$ cat src/rtl/frame_buffer_sched_pkg.sv
// Shared definitions for the camera/VGA double-buffer scheduler:
// state encodings, SDRAM address width and default geometry.
package frame_buffer_sched_pkg;

  localparam int unsigned ADDR_W = 24;
  localparam int unsigned PIX_W  = 19;
  localparam int unsigned CNT_W  = 8;

  localparam int unsigned        FRAME_WORDS_DEF = 307200;
  localparam logic [ADDR_W-1:0] BUF_STRIDE_DEF  = 24'h080000;

  localparam logic [2:0] ST_IDLE    = 3'd0;
  localparam logic [2:0] ST_SETTLE  = 3'd1;
  localparam logic [2:0] ST_ARM     = 3'd2;
  localparam logic [2:0] ST_CAPTURE = 3'd3;
  localparam logic [2:0] ST_COMMIT  = 3'd4;

endpackage

$ cat src/rtl/frame_buffer_sched_sat_counter.sv
// 8-bit event counter that sticks at all-ones instead of wrapping.
module sat_counter
  import frame_buffer_sched_pkg::*;
(
  input  logic             clk,
  input  logic             rst_n,
  input  logic             i_inc,
  output logic [CNT_W-1:0] o_cnt
);

  logic [CNT_W-1:0] r_cnt;

  always_ff @(posedge clk or negedge rst_n) begin
    if (!rst_n)
      r_cnt <= '0;
    else if (i_inc && (r_cnt != {CNT_W{1'b1}}))
      r_cnt <= r_cnt + 1'b1;
  end

  assign o_cnt = r_cnt;

endmodule

$ cat src/rtl/frame_buffer_sched.sv
// Ping-pong frame buffer scheduler: steers camera writes into one SDRAM buffer
// while the display reads the other, swapping on display start-of-frame.
module frame_buffer_sched
  import frame_buffer_sched_pkg::*;
#(
  parameter int unsigned        FRAME_WORDS   = FRAME_WORDS_DEF,
  parameter logic [ADDR_W-1:0] BUF_STRIDE    = BUF_STRIDE_DEF,
  parameter int unsigned        SETTLE_FRAMES = 2
) (
  input  logic              clk,
  input  logic              rst_n,
  input  logic              enable,
  input  logic              cam_ready,
  input  logic              cam_sof,
  input  logic              cam_eof,
  input  logic              pix_valid,
  input  logic              vga_sof,
  output logic              wr_enable,
  output logic [ADDR_W-1:0] wr_base,
  output logic              wr_load,
  output logic [ADDR_W-1:0] rd_base,
  output logic              rd_load,
  output logic [CNT_W-1:0]  drop_cnt,
  output logic [CNT_W-1:0]  err_cnt,
  output logic [2:0]        state
);

  logic [2:0]        r_state;
  logic [2:0]        w_state_nxt;
  logic [7:0]        r_settle_cnt;
  logic [PIX_W-1:0]  r_pix_cnt;
  logic              r_rd_buf;
  logic              r_pending;
  logic              r_wr_load;
  logic              r_rd_load;
  logic [ADDR_W-1:0] r_wr_base;
  logic [ADDR_W-1:0] r_rd_base;

  logic w_start;
  logic w_frame_full;
  logic w_commit_ok;
  logic w_commit_bad;
  logic w_pend_mid;
  logic w_swap;
  logic w_rd_buf_nxt;
  logic w_err_inc;
  logic w_drop_inc;

  // Commit is resolved before the swap, and the swap before the writer picks
  // its buffer, so the writer always lands opposite the buffer being displayed.
  always_comb begin
    w_frame_full = (32'(r_pix_cnt) == FRAME_WORDS);
    w_start      = enable && cam_sof && ((r_state == ST_ARM) || (r_state == ST_CAPTURE));
    w_commit_ok  = enable && (r_state == ST_COMMIT) && w_frame_full;
    w_commit_bad = enable && (r_state == ST_COMMIT) && !w_frame_full;
    w_pend_mid   = r_pending || w_commit_ok;
    w_swap       = vga_sof && w_pend_mid;
    w_rd_buf_nxt = r_rd_buf ^ w_swap;
    w_err_inc    = w_commit_bad || (enable && (r_state == ST_CAPTURE) && cam_sof);
    w_drop_inc   = w_start && w_pend_mid && !w_swap;
  end

  always_comb begin
    w_state_nxt = r_state;
    if (!enable) begin
      w_state_nxt = ST_IDLE;
    end else begin
      case (r_state)
        ST_IDLE:
          if (cam_ready)
            w_state_nxt = (SETTLE_FRAMES == 0) ? ST_ARM : ST_SETTLE;
        ST_SETTLE:
          if (cam_eof && (32'(r_settle_cnt) == SETTLE_FRAMES - 1))
            w_state_nxt = ST_ARM;
        ST_ARM:
          if (cam_sof)
            w_state_nxt = ST_CAPTURE;
        ST_CAPTURE:
          if (cam_sof)
            w_state_nxt = ST_CAPTURE;
          else if (cam_eof)
            w_state_nxt = ST_COMMIT;
        ST_COMMIT:
          w_state_nxt = ST_ARM;
        default:
          w_state_nxt = ST_IDLE;
      endcase
    end
  end

  always_ff @(posedge clk or negedge rst_n) begin
    if (!rst_n) begin
      r_state      <= ST_IDLE;
      r_settle_cnt <= '0;
      r_pix_cnt    <= '0;
      r_rd_buf     <= 1'b0;
      r_pending    <= 1'b0;
      r_wr_load    <= 1'b0;
      r_rd_load    <= 1'b0;
      r_wr_base    <= '0;
      r_rd_base    <= '0;
    end else begin
      r_state   <= w_state_nxt;
      r_wr_load <= w_start;
      r_rd_load <= w_swap;
      r_rd_buf  <= w_rd_buf_nxt;

      if (r_state != ST_SETTLE)
        r_settle_cnt <= '0;
      else if (cam_eof)
        r_settle_cnt <= r_settle_cnt + 1'b1;

      if (w_start)
        r_pix_cnt <= '0;
      else if ((r_state == ST_CAPTURE) && pix_valid && (r_pix_cnt != {PIX_W{1'b1}}))
        r_pix_cnt <= r_pix_cnt + 1'b1;

      if (w_swap || w_start)
        r_pending <= 1'b0;
      else
        r_pending <= w_pend_mid;

      if (w_start)
        r_wr_base <= w_rd_buf_nxt ? '0 : BUF_STRIDE;
      if (w_swap)
        r_rd_base <= w_rd_buf_nxt ? BUF_STRIDE : '0;
    end
  end

  sat_counter u_drop_cnt (
    .clk   (clk),
    .rst_n (rst_n),
    .i_inc (w_drop_inc),
    .o_cnt (drop_cnt)
  );

  sat_counter u_err_cnt (
    .clk   (clk),
    .rst_n (rst_n),
    .i_inc (w_err_inc),
    .o_cnt (err_cnt)
  );

  // Decoded from state so an asynchronous reset drops it immediately.
  assign wr_enable = (r_state == ST_CAPTURE);
  assign wr_base   = r_wr_base;
  assign wr_load   = r_wr_load;
  assign rd_base   = r_rd_base;
  assign rd_load   = r_rd_load;
  assign state     = r_state;

endmodule

$ cat config.mk
export PLATFORM = asap7
export DESIGN_NAME = frame_buffer_sched
export DESIGN_NICKNAME = d
export VERILOG_FILES = /design/src/rtl/frame_buffer_sched_pkg.sv /design/src/rtl/frame_buffer_sched_sat_counter.sv /design/src/rtl/frame_buffer_sched.sv
export SDC_FILE = /design/constraint.sdc
export NUM_CORES = 1
export LEC_CHECK = 0
export BUFFER_PORTS_ARGS = -buffer_cell BUFx4_ASAP7_75t_R
export CAP_MARGIN = 25
export CORE_MARGIN = 0.75
export CORE_UTILIZATION = 30
export CORNER = BC
export CTS_BUF_LIST = BUFx8_ASAP7_75t_R BUFx16f_ASAP7_75t_R
export CTS_CLUSTER_SIZE = 14
export DETAILED_ROUTE_END_ITERATION = 10
export GPL_TIMING_DRIVEN = 0
export PLACE_DENSITY = 0.53
export SLEW_MARGIN = 40
export SYNTH_ARGS = -nofsm -noshare
export SYNTH_HDL_FRONTEND = slang
export SYNTH_SLANG_ARGS = --single-unit
$ cat constraint.sdc
# times in ps, capacitances in fF
create_clock -name clk -period 280 [get_ports clk]
set_input_delay 14 -clock clk [delete_from_list [all_inputs] [get_ports clk]]
set_output_delay 14 -clock clk [all_outputs]
set_load 10 [all_outputs]
==> impl_metrics.tcl, run 1 <==
set metrics [dict create \
    clock.fmax_mhz 4060 \
    drt-pass1-iter-count 3 \
    synth_xor_area_share_pct 8.69 \
    p_leak_nw 27.8 \
    grt_busiest_layer "M2" \
    cp_num_cells 6 \
    clock_latency_ps 38 \
    synthAdderAreaFrac_pct 0 \
    rsz0062_at_grt "no" \
    m4_usage_pct 1.71 \
    regToRegEndpoint "r_pix_cnt[16]" \
    totalWireLength_um 755 \
    coreArea_um2 142 \
    min_period_over_period_pct 88.0 \
    finalSetupTns_ps 0 \
    synth.distinct_cells 34 \
    gp_congestion 0.521 \
    clk_pin_slew_ps 15 \
    dp_worst_setup_slack_ps 38.7 \
    num_vias 2964 \
    area_growth_pct 26.3 \
    synth_comb_area_leader "simple AND/OR/NAND/NOR gates" \
    cts_setup_buffers 0 \
    grt_use_m3_pct 10.0 \
    syn_area_um2 43.1 \
    worst_pin_slew_ps 105 \
    power.density_nw_per_um2 18300 \
    clock_path_buffers 2 \
    avgSynthCellArea_um2 0.142 \
    die_h_um 13.5 \
    drv_cap 0 \
    required_ps 305 \
    place_inst 519 \
    fin_skew_ps 2.94 \
    yosys_warnings 1 \
    synthSimpleGateAreaFrac_pct 25.1 \
    r2r_slack_ps 34 \
    pwr-share-comb_pct 44.2 \
    relSlewSlack_pct 67.3 \
    drive_above_1_share_pct 33.0 \
    insertedDiodeCount 0 \
    netlist_instances 304 \
    yosysSeqAreaShare_pct 45.7 \
    grt_max_degree 53 \
    worst-path-buf-inv 0 \
    rows 44 \
    maxSlewViolCount 0 \
    initial_core_util_pct 30.4 \
    cts_tree "built" \
    worst_r2r_path_depth 6 \
    cp-start-kind "flop" \
    overflow 0 \
    crit_type "flop to flop" \
    setup_viol 0 \
    cts_resized 0 \
    crit_slowest_cell "DFFASRHQNx1" \
    hold_viol_final 0 \
    crit_family "simple AND/OR/NAND/NOR gates" \
    port_buffers 31 \
    fin_ws_ps 33.7 \
    grt_pass1_wl_um 1270 \
    ant_nets 0 \
    drc 0 \
    grt_util_all_layers_pct 5.28 \
    hold_slack_ps 4.05 \
    ir_worst_vdd_mv 4.11 \
    final_net_count 449 \
    dp_hpwl_um 557 \
    via_per_inst 5.59 \
    io_pins 78 \
    avgRoutedWirePerCell_um 1.42 \
    synth-seq-cells 52 \
    crit_chain "OR5x1, OR2x2, OR4x1, OR3x2, XOR2x2, AND2x2" \
    drt_iter0_drc 46 \
    layout_commonest_cell "BUFx2" \
    finalCoreUtilization_pct 38.4 \
    cp.arrival_ps 271 \
    cts-hold-fix-buffers 3 \
    clkPwrFrac_pct 19.4 \
    htree_levels 2 \
    root_buffer "BUFx8" \
    status "completed" \
    synth_compound_area_share_pct 7.54 \
    switching_share_pct 42.4 \
    period_needed_ps 246 \
    layout_common_cells "53 x BUFx2, 52 x DFFASRHQNx1, 52 x TIEHIx1" \
    cts_sinks 52 \
    die-area_um2 182 \
    grt_pass1_vias 2817 \
    endpoint_kind "flop" \
    power_switching_mw 0.422 \
    die_x_um 13.5 \
    r2r_start "r_pix_cnt[1]" \
    worstHoldPathType "primary input to async pin" \
    stdcell_count 530 \
    critPathMaxStageDelay_ps 56 \
    grt_util_m2_pct 12.4 \
    path_max_fanout 5 \
    pwr-share-seq_pct 36.4 \
    power.internal_mw 0.573 \
    cts_buffers 5 \
]
## state kept, by name (all words and copies together), names as in the netlist
signal	cells
r_pix_cnt	19
r_settle_cnt	8
u_drop_cnt.o_cnt	8
u_err_cnt.o_cnt	8
state	3
r_pending	1
r_rd_buf	1
rd_base	1
rd_load	1
wr_base	1
wr_load	1
## how the worst max path moves through the flow
| stage | startpoint | slack, ps | end |
|---|---|---|---|
| 6_report | r_pix_cnt[1] | 34 | r_pix_cnt[16] |
| 5_1_grt | r_pix_cnt[2] | 30 | r_pix_cnt[16] |
| 4_1_cts | r_pix_cnt[1] | 36 | r_pix_cnt[16] |
| 3_5_place_dp | r_pix_cnt[1] | 39 | r_pix_cnt[16] |
| 3_3_place_gp | r_pix_cnt[1] | 38 | r_pix_cnt[16] |
| 2_1_floorplan | state[1] | 39 | r_pix_cnt[2] |
## cells by family after synthesis
group	after synthesis
buf+inv	86
compound gates	29
flops	52
other cells	2
xor+xnor	23
simple gates	112
## layout make-up
type                    count  area, µm²
fillers                   757       87.3
flip-flops and latches     52       19.7
multi-input cells         164       17.8
tie cells                  98       4.29
plain buffers              53       3.99
repair buffers             34       3.38
well taps                  88       2.57
inverters                  33       1.49
clock buffers               6       1.05
clock inverters             2      0.131
## routing by layer
metal | vias to the layer above | routed length [µm]
M5 | 0 | 37
M6 | 0 | 0
M3 | 140 | 350
M1 | 1146 | -
M2 | 1624 | 318
M4 | 54 | 48
M7 | - | 0
## cells in the mapped netlist
library cell	number	share of area (%)
XNOR2x2	9	3.3
AND3x2	1	0.24
OR4x1	15	3.6
OR2x2	5	1.0
XOR2x2	10	3.7
OA211x2	2	0.54
TIEHIx1	1	0.10
AND4x1	8	1.9
OA21x2	3	0.71
OR3x1	15	3.0
OAI21x1	14	3.8
NOR3x1	2	0.74
TIELOx1	1	0.10
AOI21x1	4	1.1
AND5x1	3	0.81
NAND3x1	2	0.74
BUFx4f	1	0.27
INVx1	30	3.0
NAND2x2	1	0.34
DFFASRHQNx1	52	46
BUFx6f	1	0.34
AND3x1	19	3.9
OA33x2	1	0.34
OR3x2	1	0.24
BUFx3	1	0.20
OR5x1	8	2.2
XNOR2x1	4	1.6
INVx2	3	0.41
BUFx2	50	8.5
AND2x2	16	3.2
NAND2x1	6	1.2
AO21x1	4	0.81
AO32x1	1	0.27
NOR2x1	10	2.0
## power groups by stage
| stage | clock network (mW) | registers [mW] | logic, mW |
|---|---|---|---|
| after floorplan | 0 | 0.360 | 0.371 |
| final | 0.193 | 0.363 | 0.440 |
| after global routing | 0.204 | 0.369 | 0.457 |
| after CTS | 0.198 | 0.364 | 0.441 |
| after detailed placement | 0 | 0.369 | 0.439 |
| after global placement | 0 | 0.368 | 0.438 |
## per-stage QoR
stage / instance area [µm²] / total power, mW
floorplan: 47.3 / 0.731
finish: 54.4 / 0.995
global route: 54.4 / 1.03
CTS: 54.4 / 1.00
detailed placement: 53.0 / 0.808
global placement: 53.0 / 0.806
Power figures use the tool's default switching activity.
==> run 2: changes to the inputs <==
Settings changed: ABC_AREA from default to 1, CORE_MARGIN 0.75 to 1, PLACE_DENSITY 0.53 to 0.52.
==> run 2 against run 1 <==
The flow now finishes with violations (negative hold slack); setup slack improved by 8.2 ps; synthesized cell count increased by 36%; non-clock buffer count unchanged; sequential cell count unchanged; critical path depth increased by 4; clock-buffer cell count increased by 1; final cell count increased by 22%; die area increased by 28%; via count increased by 15%; sequential power decreased by 3%; maximum frequency increased by 3.4%.
==> impl_metrics.tcl, run 2 <==
set metrics [dict create \
    drv_cap 0 \
    dp_hpwl_um 719 \
    regMostFlops "r_pix_cnt" \
    pwr-share-comb_pct 49.5 \
    drive_above_1_share_pct 27.4 \
    grt_pass1_vias 3229 \
    avgRoutedWirePerCell_um 1.44 \
    final_net_count 558 \
    insertedDiodeCount 0 \
    power_switching_mw 0.514 \
    worst_pin_slew_ps 114 \
    regToRegEndpoint "r_pix_cnt[10]" \
    port_buffers 31 \
    clock.fmax_mhz 4200 \
    largest_reg_flops 19 \
    cp-start-kind "flop" \
    yosys_warnings 1 \
    die_x_um 15.3 \
    worst_r2r_path_depth 10 \
    synthTopCellsByCount "70 x NAND2x1, 59 x INVx1, 52 x DFFASRHQNx1" \
    ant_nets 0 \
    overflow 0 \
    top_layer_used "M5" \
    finalSetupTns_ps 0 \
    die-area_um2 234 \
    clkPwrFrac_pct 18.8 \
    grt_pass1_wl_um 1530 \
    cts_setup_buffers 0 \
    clock_latency_ps 38 \
    initial_core_util_pct 30.9 \
    io_pins 78 \
    rows 48 \
    setup_viol 0 \
    pwr-share-seq_pct 31.7 \
    drt_iter0_drc 49 \
    gp_congestion 0.535 \
    synth.distinct_cells 37 \
    clk_pin_slew_ps 14 \
    rsz0062_at_grt "no" \
    endpoint_kind "flop" \
    totalWireLength_um 930 \
    r2r_start "r_pix_cnt[0]" \
    synth_compound_area_share_pct 11.0 \
    path_max_fanout 7 \
    hold_slack_ps -4.05 \
    cts_buffers 5 \
    required_ps 304 \
    area_growth_pct 22.2 \
    yosysTopAreaCell "DFFASRHQNx1" \
    place_area_um2 63.1 \
    ir_worst_vdd_mv 3.59 \
    yosys.cell_count.top_type "NAND2x1" \
    async_flop_share_pct 100 \
    avgSynthCellArea_um2 0.129 \
    num_vias 3406 \
    r2r_slack_ps 42 \
    coreArea_um2 171 \
    grt_max_degree 53 \
    crit_type "flop to flop" \
    synth_comb_area_leader "simple AND/OR/NAND/NOR gates" \
    status "finished with violations" \
    wl_m3_um 434 \
    root_buffer "BUFx8" \
    via_per_inst 5.26 \
    htree_levels 2 \
    cp.arrival_ps 262 \
    synthAdderAreaFrac_pct 0 \
    drt-pass1-iter-count 3 \
    cts_sinks 52 \
    wl_m4_um 75 \
    cts_tree "built" \
    grt_util_all_layers_pct 5.14 \
    wl_m2_um 377 \
    power.density_nw_per_um2 17200 \
    layout_common_cells "70 x NAND2x1, 59 x INVx1, 52 x DFFASRHQNx1, 52 x TIEHIx1, 50 x BUFx2" \
    maxSlewViolCount 0 \
    switching_share_pct 46.1 \
    synth-seq-cells 52 \
    relSlewSlack_pct 64.5 \
    syn_area_um2 53.0 \
    clock_path_buffers 2 \
    p_leak_nw 35.1 \
    min_period_over_period_pct 85.1 \
    synth.area.top_cells "DFFASRHQNx1 37%, NAND2x1 12%, BUFx2 6.3%, NOR2x1 5.6%, OAI21x1 5.1%" \
    hold_viol_final 2 \
    layout_commonest_cell "NAND2x1" \
    drc 0 \
    netlist_instances 412 \
    violations "negative hold slack" \
    synth_xor_area_share_pct 5.18 \
    worstHoldPathType "primary input to async pin" \
    synthSimpleGateAreaFrac_pct 32.7 \
    yosysSeqAreaShare_pct 37.2 \
    die_h_um 15.3 \
    fin_skew_ps 2.30 \
    period_needed_ps 238 \
    final_cell_area_um2 64.7 \
    power.internal_mw 0.600 \
    synth-main-ff-cell "DFFASRHQNx1" \
    synth.top_cell.area_share_pct 37.2 \
]
[run 2: cell count changes in the layout (fill, tap and decap cells not counted), sizes merged, moves of 5 or more]
cell | previous run | this run
NAND2 | 7 | 76
INV | 35 | 64
NOR2 | 10 | 37
OR3 | 16 | 4
OR4 | 15 | 4
XNOR2 | 13 | 2
NAND3 | 2 | 11
OAI21 | 14 | 23
OR5 | 8 | 0
AOI21 | 4 | 11
AND3 | 20 | 15
AO21 | 4 | 9
XOR2 | 10 | 15
[run 2: area by class of cell]
type / count / area (µm²)
inverters: 63 / 2.86
tie cells: 98 / 4.29
plain buffers: 52 / 4.39
clock inverters: 1 / 0.0729
flip-flops and latches: 52 / 19.7
well taps: 96 / 2.80
repair buffers: 35 / 3.46
fillers: 906 / 107
clock buffers: 7 / 1.22
multi-input cells: 243 / 25.9
[run 2: through the flow]
step	total power [mW]	instances	util, %	hold WS (ps)	worst slack [ps]
after detailed placement	0.911	635	36.8	35.1	43.3
after floorplan	0.818	508	-	-2.90	52.9
after global placement	0.908	635	36.8	35.3	43.6
after global routing	1.15	647	37.7	3.04	30.6
final	1.11	647	37.7	-4.05	41.8
after CTS	1.12	647	37.7	3.30	41.3
[run 2: kinds of logic after synthesis]
family,count (synthesis)
compound gates,52
buf+inv,115
flops,52
xor+xnor,17
other cells,2
simple gates,174
[run 2: how the worst max path moves through the flow]
stage | startpoint | to | depth (start not counted)
5_1_grt | r_pix_cnt[0] | r_pix_cnt[10] | 10
6_report | r_pix_cnt[0] | r_pix_cnt[10] | 10
3_5_place_dp | r_pix_cnt[3] | u_drop_cnt.o_cnt[0] | 8
3_3_place_gp | r_pix_cnt[3] | u_drop_cnt.o_cnt[0] | 8
2_1_floorplan | state[2] | u_drop_cnt.o_cnt[0] | 7
4_1_cts | state[0] | u_drop_cnt.o_cnt[0] | 7
[run 2: power groups by stage]
stage	clock, mW	sequential [mW]	combinational [mW]
detailed placement	0	0.358	0.553
global route	0.223	0.358	0.573
global placement	0	0.358	0.551
floorplan	0	0.351	0.468
CTS	0.216	0.354	0.555
finish	0.209	0.353	0.551
[run 2: per-layer routing]
layer | vias up | track usage [%]
M2 | 1836 | 11.3
M5 | 0 | 2.16
M7 | - | 0
M3 | 123 | 9.78
M4 | 48 | 2.06
M6 | 0 | 0
M1 | 1399 | -
[run 2: worst max-delay path, cell delays in order (launching register included)]
cell	delay, ps
DFFASRHQNx1	54
NOR2x2	17
NAND2x2	16
NOR2x2	15
NAND2x2	20
NOR2x2	14
NAND3x2	14
NAND2x1	25
INVx1	24
NAND2x1	10
AOI21x1	9
[run 2: timing repair]
| item | in CTS | in global routing |
|---|---|---|
| resized for setup | 0 | 0 |
| hold endpoints to repair | 50 | 0 |
| endpoints found under the setup margin | 0 | 0 |
| hold buffers | 4 | 0 |
